<file path="src/rtl/serial_adder.sv">
// ---------------------------------------------------------------------------
// serial_adder
//   Bit-serial WIDTH-bit adder with carry-in. Both operands are consumed
//   LSB-first through a single full-adder cell and a carry flop, one bit per
//   clock. A start/busy/done handshake frames each operation.
//
// Parameters
//   WIDTH  operand and sum width in bits (2 or more)
//
// Ports
//   clk    rising-edge clock
//   rst_n  asynchronous active-low reset
//   start  request; only sampled while not busy (IDLE or DONE)
//   a, b   augend / addend, captured on an accepted start
//   cin    carry-in, captured on an accepted start
//   busy   high while bits are being processed
//   done   one-cycle pulse; sum/cout are valid from this cycle
//   sum    registered result, held until the next completion
//   cout   registered final carry-out, held with sum
// ---------------------------------------------------------------------------
module serial_adder #(
    parameter int WIDTH = 8
) (
    input  logic             clk,
    input  logic             rst_n,
    input  logic             start,
    input  logic [WIDTH-1:0] a,
    input  logic [WIDTH-1:0] b,
    input  logic             cin,
    output logic             busy,
    output logic             done,
    output logic [WIDTH-1:0] sum,
    output logic             cout
);

    localparam int CW = $clog2(WIDTH);
    localparam logic [CW-1:0] LAST = CW'(WIDTH - 1);

    typedef enum logic [1:0] {
        IDLE  = 2'd0,
        SHIFT = 2'd1,
        DONE  = 2'd2
    } state_t;

    state_t state_reg, state_next;

    logic [WIDTH-1:0] ra_reg, rb_reg, rs_reg;
    logic             carry_reg;
    logic [CW-1:0]    cnt_reg;
    logic [WIDTH-1:0] sum_reg;
    logic             cout_reg;

    logic             s_bit;
    logic             c_bit;
    logic             last_bit;
    logic             accept;
    logic [WIDTH-1:0] rs_next;

    // Single full-adder cell working on the current LSBs.
    always_comb begin
        s_bit    = ra_reg[0] ^ rb_reg[0] ^ carry_reg;
        c_bit    = (ra_reg[0] & rb_reg[0]) | (ra_reg[0] & carry_reg) | (rb_reg[0] & carry_reg);
        // Sum bits enter at the MSB so that after WIDTH shifts bit 0 sits at bit 0.
        rs_next  = {s_bit, rs_reg[WIDTH-1:1]};
        last_bit = (cnt_reg == LAST);
        // DONE accepts a new start just like IDLE, giving back-to-back operation.
        accept   = start && (state_reg != SHIFT);
    end

    // State register
    always_ff @(posedge clk or negedge rst_n) begin
        if (!rst_n) begin
            state_reg <= IDLE;
        end else begin
            state_reg <= state_next;
        end
    end

    // Next-state logic
    always_comb begin
        state_next = state_reg;
        case (state_reg)
            IDLE:    if (start) state_next = SHIFT;
            SHIFT:   if (last_bit) state_next = DONE;
            DONE:    state_next = start ? SHIFT : IDLE;
            default: state_next = IDLE;
        endcase
    end

    // Datapath: operand shifters, carry flop, bit counter and result registers.
    always_ff @(posedge clk or negedge rst_n) begin
        if (!rst_n) begin
            ra_reg    <= '0;
            rb_reg    <= '0;
            rs_reg    <= '0;
            carry_reg <= 1'b0;
            cnt_reg   <= '0;
            sum_reg   <= '0;
            cout_reg  <= 1'b0;
        end else if (accept) begin
            ra_reg    <= a;
            rb_reg    <= b;
            rs_reg    <= '0;
            carry_reg <= cin;
            cnt_reg   <= '0;
        end else if (state_reg == SHIFT) begin
            ra_reg    <= {1'b0, ra_reg[WIDTH-1:1]};
            rb_reg    <= {1'b0, rb_reg[WIDTH-1:1]};
            rs_reg    <= rs_next;
            carry_reg <= c_bit;
            cnt_reg   <= cnt_reg + CW'(1);
            // Results are only published on the completing edge, so partial
            // sums never appear on the outputs.
            if (last_bit) begin
                sum_reg  <= rs_next;
                cout_reg <= c_bit;
            end
        end
    end

    always_comb begin
        busy = (state_reg == SHIFT);
        done = (state_reg == DONE);
        sum  = sum_reg;
        cout = cout_reg;
    end

endmodule

</file>
<file path="config.mk">
export PLATFORM = ihp-sg13g2
export DESIGN_NAME = serial_adder
export DESIGN_NICKNAME = d
export VERILOG_FILES = /design/src/rtl/serial_adder.sv
export SDC_FILE = /design/constraint.sdc
export NUM_CORES = 1
export LEC_CHECK = 0
export BUFFER_PORTS_ARGS = -buffer_cell sg13g2_buf_2
export CAP_MARGIN = 10
export CORE_UTILIZATION = 55
export DETAILED_ROUTE_END_ITERATION = 6
export PLACE_DENSITY = 0.8
export SYNTH_ARGS = -nofsm -noshare
export SYNTH_HDL_FRONTEND = slang
export SYNTH_SLANG_ARGS = --single-unit
</file>
<file path="constraint.sdc">
create_clock -name clk -period 0.9 [get_ports clk]
set_input_delay 0.045 -clock clk [delete_from_list [all_inputs] [get_ports clk]]
set_output_delay 0.045 -clock clk [all_outputs]
set_load 0.005 [all_outputs]
</file>
==> results of run 1 <==
==> timing repair <==
action / CTS / global route
gates resized for setup: 2 / 7
hold buffers: 2 / 0
endpoints found under the hold margin: 2 / 0
setup buffers: 1 / 2
setup endpoints to repair: 1 / 13
==> final cells by class <==
type	count	share of cell area
Timing Repair Buffer	58	0.161
Multi-Input combinational cell	117	0.300
Clock inverter	2	0.00288
Clock buffer	9	0.0345
Sequential cell	38	0.494
Inverter	3	0.00767
==> where the power goes <==
| part | switching [uW] | internal, uW |
|---|---|---|
| clock | 350 | 372 |
| combinational | 725 | 903 |
| sequential | 270 | 3260 |
| total | 1340 | 4540 |
==> worst max-delay path by stage <==
stage,end,slack (ns),depth (start not counted),from
3_3_place_gp,sum[4],0.09,4,cnt_reg[2]
3_5_place_dp,sum[0],0.03,4,cnt_reg[2]
2_1_floorplan,sum[0],0.10,3,cnt_reg[0]
6_report,cnt_reg[1],0.06,5,state_reg[1]
5_1_grt,busy,-0.009,5,state_reg[1]
4_1_cts,sum[1],0.02,4,cnt_reg[2]
==> per-stage QoR <==
| step | total power, uW | std cells | instance area, um^2 | hold WS [ns] | setup slack [ns] |
|---|---|---|---|---|---|
| 2_1_floorplan | 4510 | 169 | 3150 | 0.142 | 0.104 |
| 3_3_place_gp | 4880 | 212 | 3520 | 0.221 | 0.0904 |
| 3_5_place_dp | 4970 | 212 | 3520 | 0.232 | 0.0338 |
| 4_1_cts | 5750 | 226 | 3710 | 0.0341 | 0.0247 |
| 5_1_grt | 6200 | 227 | 3780 | 0.0325 | -0.00915 |
| 6_report | 5880 | 227 | 3780 | 0.0438 | 0.0574 |
==> tightest hold or removal path, cell delays in order <==
cell     delay (ns)
buf_2          0.06
a21oi_1        0.08
o21ai_1        0.05
==> layout by cell type (no fill, tap or decap), types with 4 or more instances in the layout <==
cell type,n
nor2b_1,16
buf_4,9
nand2_1,23
dfrbpq_1,35
buf_2,34
o21ai_1,28
mux2_1,8
nand2b_1,9
inv_1,4
a21oi_1,19
buf_1,18
==> routing by layer <==
metal   up-vias  GRT usage
Metal4        0          0
Metal1      712          -
Metal5        -          0
Metal2      587      0.153
Metal3       20     0.0918
==> cells by family after synthesis <==
group	Yosys count
xor+xnor	3
buf+inv	14
simple gates	58
mux	8
flops	38
compound gates	48
==> flow_summary.yaml, run 1 <==
run_status:
  outcome: "completed"
cts:
  clock_tree.buffer_depth: 2
  cts_root_buf: "buf_4"
  cts_inserted_buffers: 9
  clock_sinks: 38
  clkTransAtPathRegs_ns: 0.04
  clk-insertion-delay-late_ns: 0.22
  cts_tree: "built"
  htree_levels: 3
grt:
  grt_max_degree: 9
  grt_pass1_vias: 1358
  track_usage: 0.0592
  grt_pass1_wl_mm: 7.89
  grt-ovfl-total: 0
  antenna_found_initial: 0
synthesis:
  ys_seq_area_frac: 0.591
  synthFlopType: "dfrbpq_1"
  ys_seq_elements: 38
  synth_comb_area_leader: "simple AND/OR/NAND/NOR gates"
  synth.mux.area_fraction: 0.0461
  synth_top_area_cell: "dfrbpq_1"
  synth-compound-area-share: 0.139
  avgSynthCellArea_um2: 18.6
  synth-simple-area-share: 0.161
  synth.distinct_cells: 22
  synth_cells: 169
  synthTopCellsByArea: "dfrbpq_1 (59%), o21ai_1 (8.1%), a21oi_1 (5.5%), nand2_1 (5.3%), mux2_1 (4.6%)"
  synth_warnings: 1
  yosys-top-cells-count: "dfrbpq_1 (38), o21ai_1 (28), nand2_1 (23)"
  synth.top_cell.area_share: 0.591
  postSynthNetCount: 189
  synth_most_common_cell: "dfrbpq_1"
  netlist_area_um2: 3150
  synthXorXnorAreaFrac: 0.0138
drt:
  dr.pass1.iters: 4
  vias: 1319
  metal2_length_mm: 2.79
  wl_metal4_um: 48
  vias_per_cell: 5.81
  wirelength_mm: 4.99
  top_layer: "Metal4"
  drt_iter0_markers: 126
  drc: 0
  antenna_left: 0
  avgRoutedWirePerCell_um: 22.0
  metal3_length_mm: 2.16
worst_setup_path:
  crit_path_cell_trace: "nand2b_2 > inv_8 > buf_1 > mux2_1 > a21oi_1"
  reg2reg_setup_slack_ns: 0.06
  cpLargestDelayFamily: "flip-flops"
  ff2ff_path_depth: 5
  cp_data_required_time_ns: 0.98
  crit_type: "register to register"
  crit_path_max_fanout: 6
  max_stage_delay_ns: 0.18
  crit_slowest_cell: "dfrbpq_1"
  endpoint_kind: "register"
  crit_path_start_kind: "register"
  rr_startpoint: "state_reg[1]"
  r2r-end: "cnt_reg[1]"
  arrival_ns: 0.93
  path_buf_inv: 2
layout:
  num_antenna_cells: 0
  area_growth_pct: 20.2
  multi_input_area_um2: 1140
  fillerInstances: 257
  final_nets: 247
  post-route-util: 0.699
  drive_gt1_frac: 0.238
  seqCellArea_um2: 1870
worst_hold_path:
  hold_path.startpoint: "a[6]"
  hold_class: "input pin to register"
  hold_end: "ra_reg[6]"
  whs_path_depth: 3
die:
  fp.dieArea_um2: 12200
  rows: 19
  core-area_um2: 5410
  start_util: 0.582
  die_w_um: 111
  boundaryPins: 31
  die_y_um: 111
  taps: 0
timing:
  tns_ns: 0
  min_period_over_period: 0.936
  max_freq_mhz: 1190
  fanout_violations: 0
  grt_setup_unrepaired: "yes"
  tightest_slew_ns: 0.220
  finalSetupViolations: 0
  finalHoldViolations: 0
  period_minus_slack_ns: 0.843
  slew_headroom: 0.912
  fin_skew_ns: 0.00364
  slew_viol_final: 0
placement:
  port_buffers: 30
  routabilityCongestion: 0.483
  dpl.hpwl_mm: 3.83
pwr:
  ir_worst_vdd_v: 0.0188
  power_density_nw_per_um2: 1550
  p_leak_uw: 0.125
run:
  drv_cap: 0
Power figures use the tool's default switching activity.
==> run 2: changes to the inputs <==
--- a/config.mk
+++ b/config.mk
@@ -7,9 +7,10 @@
 export LEC_CHECK = 0
 export BUFFER_PORTS_ARGS = -buffer_cell sg13g2_buf_2
 export CAP_MARGIN = 10
-export CORE_UTILIZATION = 55
+export CORE_UTILIZATION = 57
+export CTS_BUF_LIST = sg13g2_buf_4 sg13g2_buf_8
 export DETAILED_ROUTE_END_ITERATION = 6
-export PLACE_DENSITY = 0.8
+export PLACE_DENSITY = 0.83
 export SYNTH_ARGS = -nofsm -noshare
 export SYNTH_HDL_FRONTEND = slang
 export SYNTH_SLANG_ARGS = --single-unit
==> flow_summary.yaml, run 2 (synthesis gave the netlist of run 1 again) <==
drt:
  drc: 0
  antenna_left: 0
  vias: 1314
  vias_per_cell: 5.81
  dr.pass1.iters: 4
  wirelength_mm: 5.03
  drt_iter0_markers: 68
  avgRoutedWirePerCell_um: 22.3
die:
  boundaryPins: 31
  taps: 0
  core-area_um2: 5310
  rows: 19
  fp.dieArea_um2: 11900
  start_util: 0.593
  die_y_um: 109
  die_w_um: 109
layout:
  multi_input_area_um2: 1140
  mostFrequentLayoutCell: "dfrbpq_1"
  final_cell_mix: "dfrbpq_1 (38), buf_2 (33), o21ai_1 (28), nand2_1 (23), a21oi_1 (19)"
  post-route-util: 0.708
  drive_gt1_frac: 0.221
  final_nets: 246
  num_antenna_cells: 0
  seqCellArea_um2: 1860
  area_growth_pct: 19.4
  fillerInstances: 246
  instances_no_fill: 226
  fin_area_um2: 3760
worst_setup_path:
  cp_data_required_time_ns: 0.85
  arrival_ns: 0.81
  ff2ff_path_depth: 5
  crit_type: "register to output port"
  endpoint_kind: "output port"
  crit_path_start_kind: "register"
  crit_path_max_fanout: 8
timing:
  min_period_over_period: 0.950
  finalHoldViolations: 0
  slew_headroom: 0.907
  fanout_violations: 0
  max_freq_mhz: 1170
  fin_skew_ns: 0.00504
  period_minus_slack_ns: 0.855
  whs_ns: 0.0359
  tightest_slew_ns: 0.234
  finalSetupViolations: 0
  slew_viol_final: 0
  grt_setup_unrepaired: "yes"
placement:
  dpl.hpwl_mm: 3.71
  port_buffers: 30
  routabilityCongestion: 0.488
  dpl_cell_area_um2: 3490
  dp_cells: 211
grt:
  grt_max_degree: 9
  track_usage: 0.0615
  grt-ovfl-total: 0
  grt_pass1_wl_mm: 7.98
  grt_pass1_vias: 1329
  antenna_found_initial: 0
cts:
  clock_tree.buffer_depth: 2
  cts_inserted_buffers: 9
  clock_sinks: 38
  clk-insertion-delay-late_ns: 0.22
  cts_root_buf: "buf_4"
  htree_levels: 3
  clkTransAtPathRegs_ns: 0.04
  cts_tree: "built"
pwr:
  ir_worst_vdd_v: 0.0156
  power.total_uw: 5880
  p_leak_uw: 0.120
  power_density_nw_per_um2: 1570
run_status:
  outcome: "completed"
run:
  drv_cap: 0
worst_hold_path:
  hold_class: "input pin to async pin"
==> run 2: cell types whose count changed in the layout (fill, tap and decap cells not counted) <==
cell and change:
dfrbpq_1 +3, buf_4 +1, buf_8 -1, dfrbpq_2 -3, buf_2 -1
==> run 2: worst paths after layout <==
kind / from / endpoint / slack [ns]
max reg2reg: state_reg[1] / cnt_reg[1] / 0.07
min in group clk: b[0] / rb_reg[0] / 0.04
max: state_reg[1] / busy / 0.04
max in group asynchronous: rst_n / state_reg[0] / 0.55
min: rst_n / rb_reg[1] / 0.04
min reg2reg: ra_reg[7] / ra_reg[6] / 0.28
==> run 2: layout make-up <==
cell class / count / share of cell area
flip-flops and latches: 38 / 0.495
inverters: 3 / 0.00772
clock inverters: 2 / 0.00290
repair buffers: 57 / 0.157
multi-input cells: 117 / 0.302
clock buffers: 9 / 0.0347
==> run 2: power breakdown <==
group	internal, uW	total, uW	switching, uW
clock	372	739	366
sequential	3250	3500	256
combinational	906	1640	735
total	4530	5880	1360
==> run 2: per-stage QoR <==
step / setup WS [ns] / TNS, ns
2_1_floorplan: 0.104 / 0
3_3_place_gp: 0.0932 / 0
3_5_place_dp: 0.0437 / 0
4_1_cts: 0.00791 / 0
5_1_grt: -0.0174 / -0.0202
6_report: 0.0447 / 0
==> run 2: critical path: stages, from the launching register on <==
cell and delay, ns:
dfrbpq_1 0.18, nand2b_2 0.15, inv_8 0.05, buf_16 0.08, buf_16 0.07, buf_8 0.06
==> run 2: repair_timing <==
item	CTS	global route
hold endpoints to repair	2	0
resized for setup	2	6
setup buffers	0	2
hold buffers	2	0
setup endpoints to repair	1	15
==> run 2: routing by layer <==
layer / global-route usage / routed length (um)
Metal5: 0 / 0
Metal3: 0.0870 / 2110
Metal4: 0 / 84
Metal2: 0.170 / 2840
==> run 3: changes to the inputs <==
--- a/config.mk
+++ b/config.mk
@@ -11,6 +11,7 @@
 export CTS_BUF_LIST = sg13g2_buf_4 sg13g2_buf_8
 export DETAILED_ROUTE_END_ITERATION = 6
 export PLACE_DENSITY = 0.83
+export REMOVE_ABC_BUFFERS = 1
 export SYNTH_ARGS = -nofsm -noshare
 export SYNTH_HDL_FRONTEND = slang
 export SYNTH_SLANG_ARGS = --single-unit
==> flow_summary.yaml, run 3 (synthesis gave the netlist of run 1 again) <==
die:
  core-area_um2: 5310
  taps: 0
  die_w_um: 109
  fp.dieArea_um2: 11900
  start_util: 0.593
  die_y_um: 109
  boundaryPins: 31
  rows: 19
timing:
  finalSetupViolations: 0
  period_minus_slack_ns: 0.857
  finalHoldViolations: 0
  max_freq_mhz: 1170
  grt_setup_unrepaired: "yes"
  slew_viol_final: 0
  fanout_violations: 0
  slew_headroom: 0.909
  fin_skew_ns: 0.00423
  tns_ns: 0
  min_period_over_period: 0.952
  tightest_slew_ns: 0.227
pwr:
  power_density_nw_per_um2: 1570
  ir_worst_vdd_v: 0.0145
  power.total_uw: 6030
  p_leak_uw: 0.119
worst_setup_path:
  arrival_ns: 0.94
  reg2reg_setup_slack_ns: 0.04
  crit_path_cell_trace: "nand2b_2 > buf_1 > nand3b_1 > o21ai_1"
  cpLargestDelayFamily: "simple AND/OR/NAND/NOR gates"
  crit_end: "cnt_reg[2]"
  cp_data_required_time_ns: 0.99
  endpoint_kind: "register"
  crit_start: "state_reg[1]"
  crit_path_start_kind: "register"
  rr_startpoint: "state_reg[1]"
  r2r-end: "cnt_reg[2]"
  max_stage_delay_ns: 0.19
  crit_slowest_cell: "dfrbpq_1"
  crit_type: "register to register"
  path_buf_inv: 1
  crit_path_max_fanout: 8
  crit_cells: 4
  ff2ff_path_depth: 4
drt:
  vias_per_cell: 5.88
  drc: 0
  drt_iter0_markers: 56
  vias: 1347
  wirelength_mm: 5.31
  avgRoutedWirePerCell_um: 23.2
  dr.pass1.iters: 4
  antenna_left: 0
grt:
  antenna_found_initial: 0
  grt_pass1_wl_mm: 8.76
  grt_pass1_vias: 1426
  grt_max_degree: 9
  grt-ovfl-total: 0
  track_usage: 0.0656
layout:
  post-route-util: 0.723
  multi_input_area_um2: 1140
  area_growth_pct: 21.9
  num_antenna_cells: 0
  fin_area_um2: 3840
  fillerInstances: 237
  final_nets: 249
  final_cell_mix: "dfrbpq_1 (38), buf_2 (37), o21ai_1 (28), nand2_1 (23), a21oi_1 (19)"
  mostFrequentLayoutCell: "dfrbpq_1"
  drive_gt1_frac: 0.249
  seqCellArea_um2: 1860
worst_hold_path:
  hold_path.startpoint: "b[7]"
  hold_class: "input pin to register"
placement:
  routabilityCongestion: 0.497
  port_buffers: 30
  dpl.hpwl_mm: 4.12
  dpl_cell_area_um2: 3590
run_status:
  outcome: "completed"
cts:
  cts_tree: "built"
  clock_sinks: 38
  htree_levels: 3
  cts_inserted_buffers: 9
  clk-insertion-delay-late_ns: 0.22
  clock_tree.buffer_depth: 2
  cts_root_buf: "buf_4"
  clkTransAtPathRegs_ns: 0.04
run:
  drv_cap: 0
[run 3: worst reg2reg max path, delay by kind of cell (launching register included)]
| family | cells | stage delay (ns) |
|---|---|---|
| AOI/OAI and AO/OA | 1 | 0.07 |
| buffers and inverters | 1 | 0.19 |
| DFF | 1 | 0.19 |
| and+or+nand+nor | 2 | 0.28 |
[run 3: power by group]
part           total, uW  switching [uW]  internal, uW
registers           3510             262          3250
clock network        751             378           373
logic               1770             776           994
total               6030            1420          4610
[run 3: layout make-up]
type | count | share of cell area
sequential | 38 | 0.485
multi-input combinational | 117 | 0.296
timing repair buffer | 60 | 0.174
clock buffer | 9 | 0.0340
inverter | 3 | 0.00757
clock inverter | 2 | 0.00284
[run 3: how the worst min path moves through the flow]
stage	end	slack, ns	cells after the start
finish	rb_reg[7]	0.02	3
global route	ra_reg[5]	0.02	1
CTS	rb_reg[7]	0.02	3
detailed placement	ra_reg[7]	0.23	3
global placement	rb_reg[7]	0.22	3
floorplan	carry_reg	0.14	0
[run 3: timing repair]
item,4_1_cts,5_1_grt
hold endpoints to repair,1,0
resized for setup,1,5
endpoints found under the setup margin,1,7
setup buffers,0,2
hold buffers,1,0
[run 3: metrics by stage]
stage	hold slack, ns	std cells	setup WS, ns
after floorplan	0.142	158	-0.0224
after global routing	0.0237	229	-0.00924
final	0.0209	229	0.0432
after global placement	0.219	215	0.116
after CTS	0.0154	227	0.00167
after detailed placement	0.230	215	0.0623
[run 3: per-layer routing]
metal,vias up,GRT usage,routed length [um]
Metal4,0,0,100
Metal2,600,0.171,2940
Metal1,721,-,-
Metal3,26,0.101,2270
Metal5,-,0,0
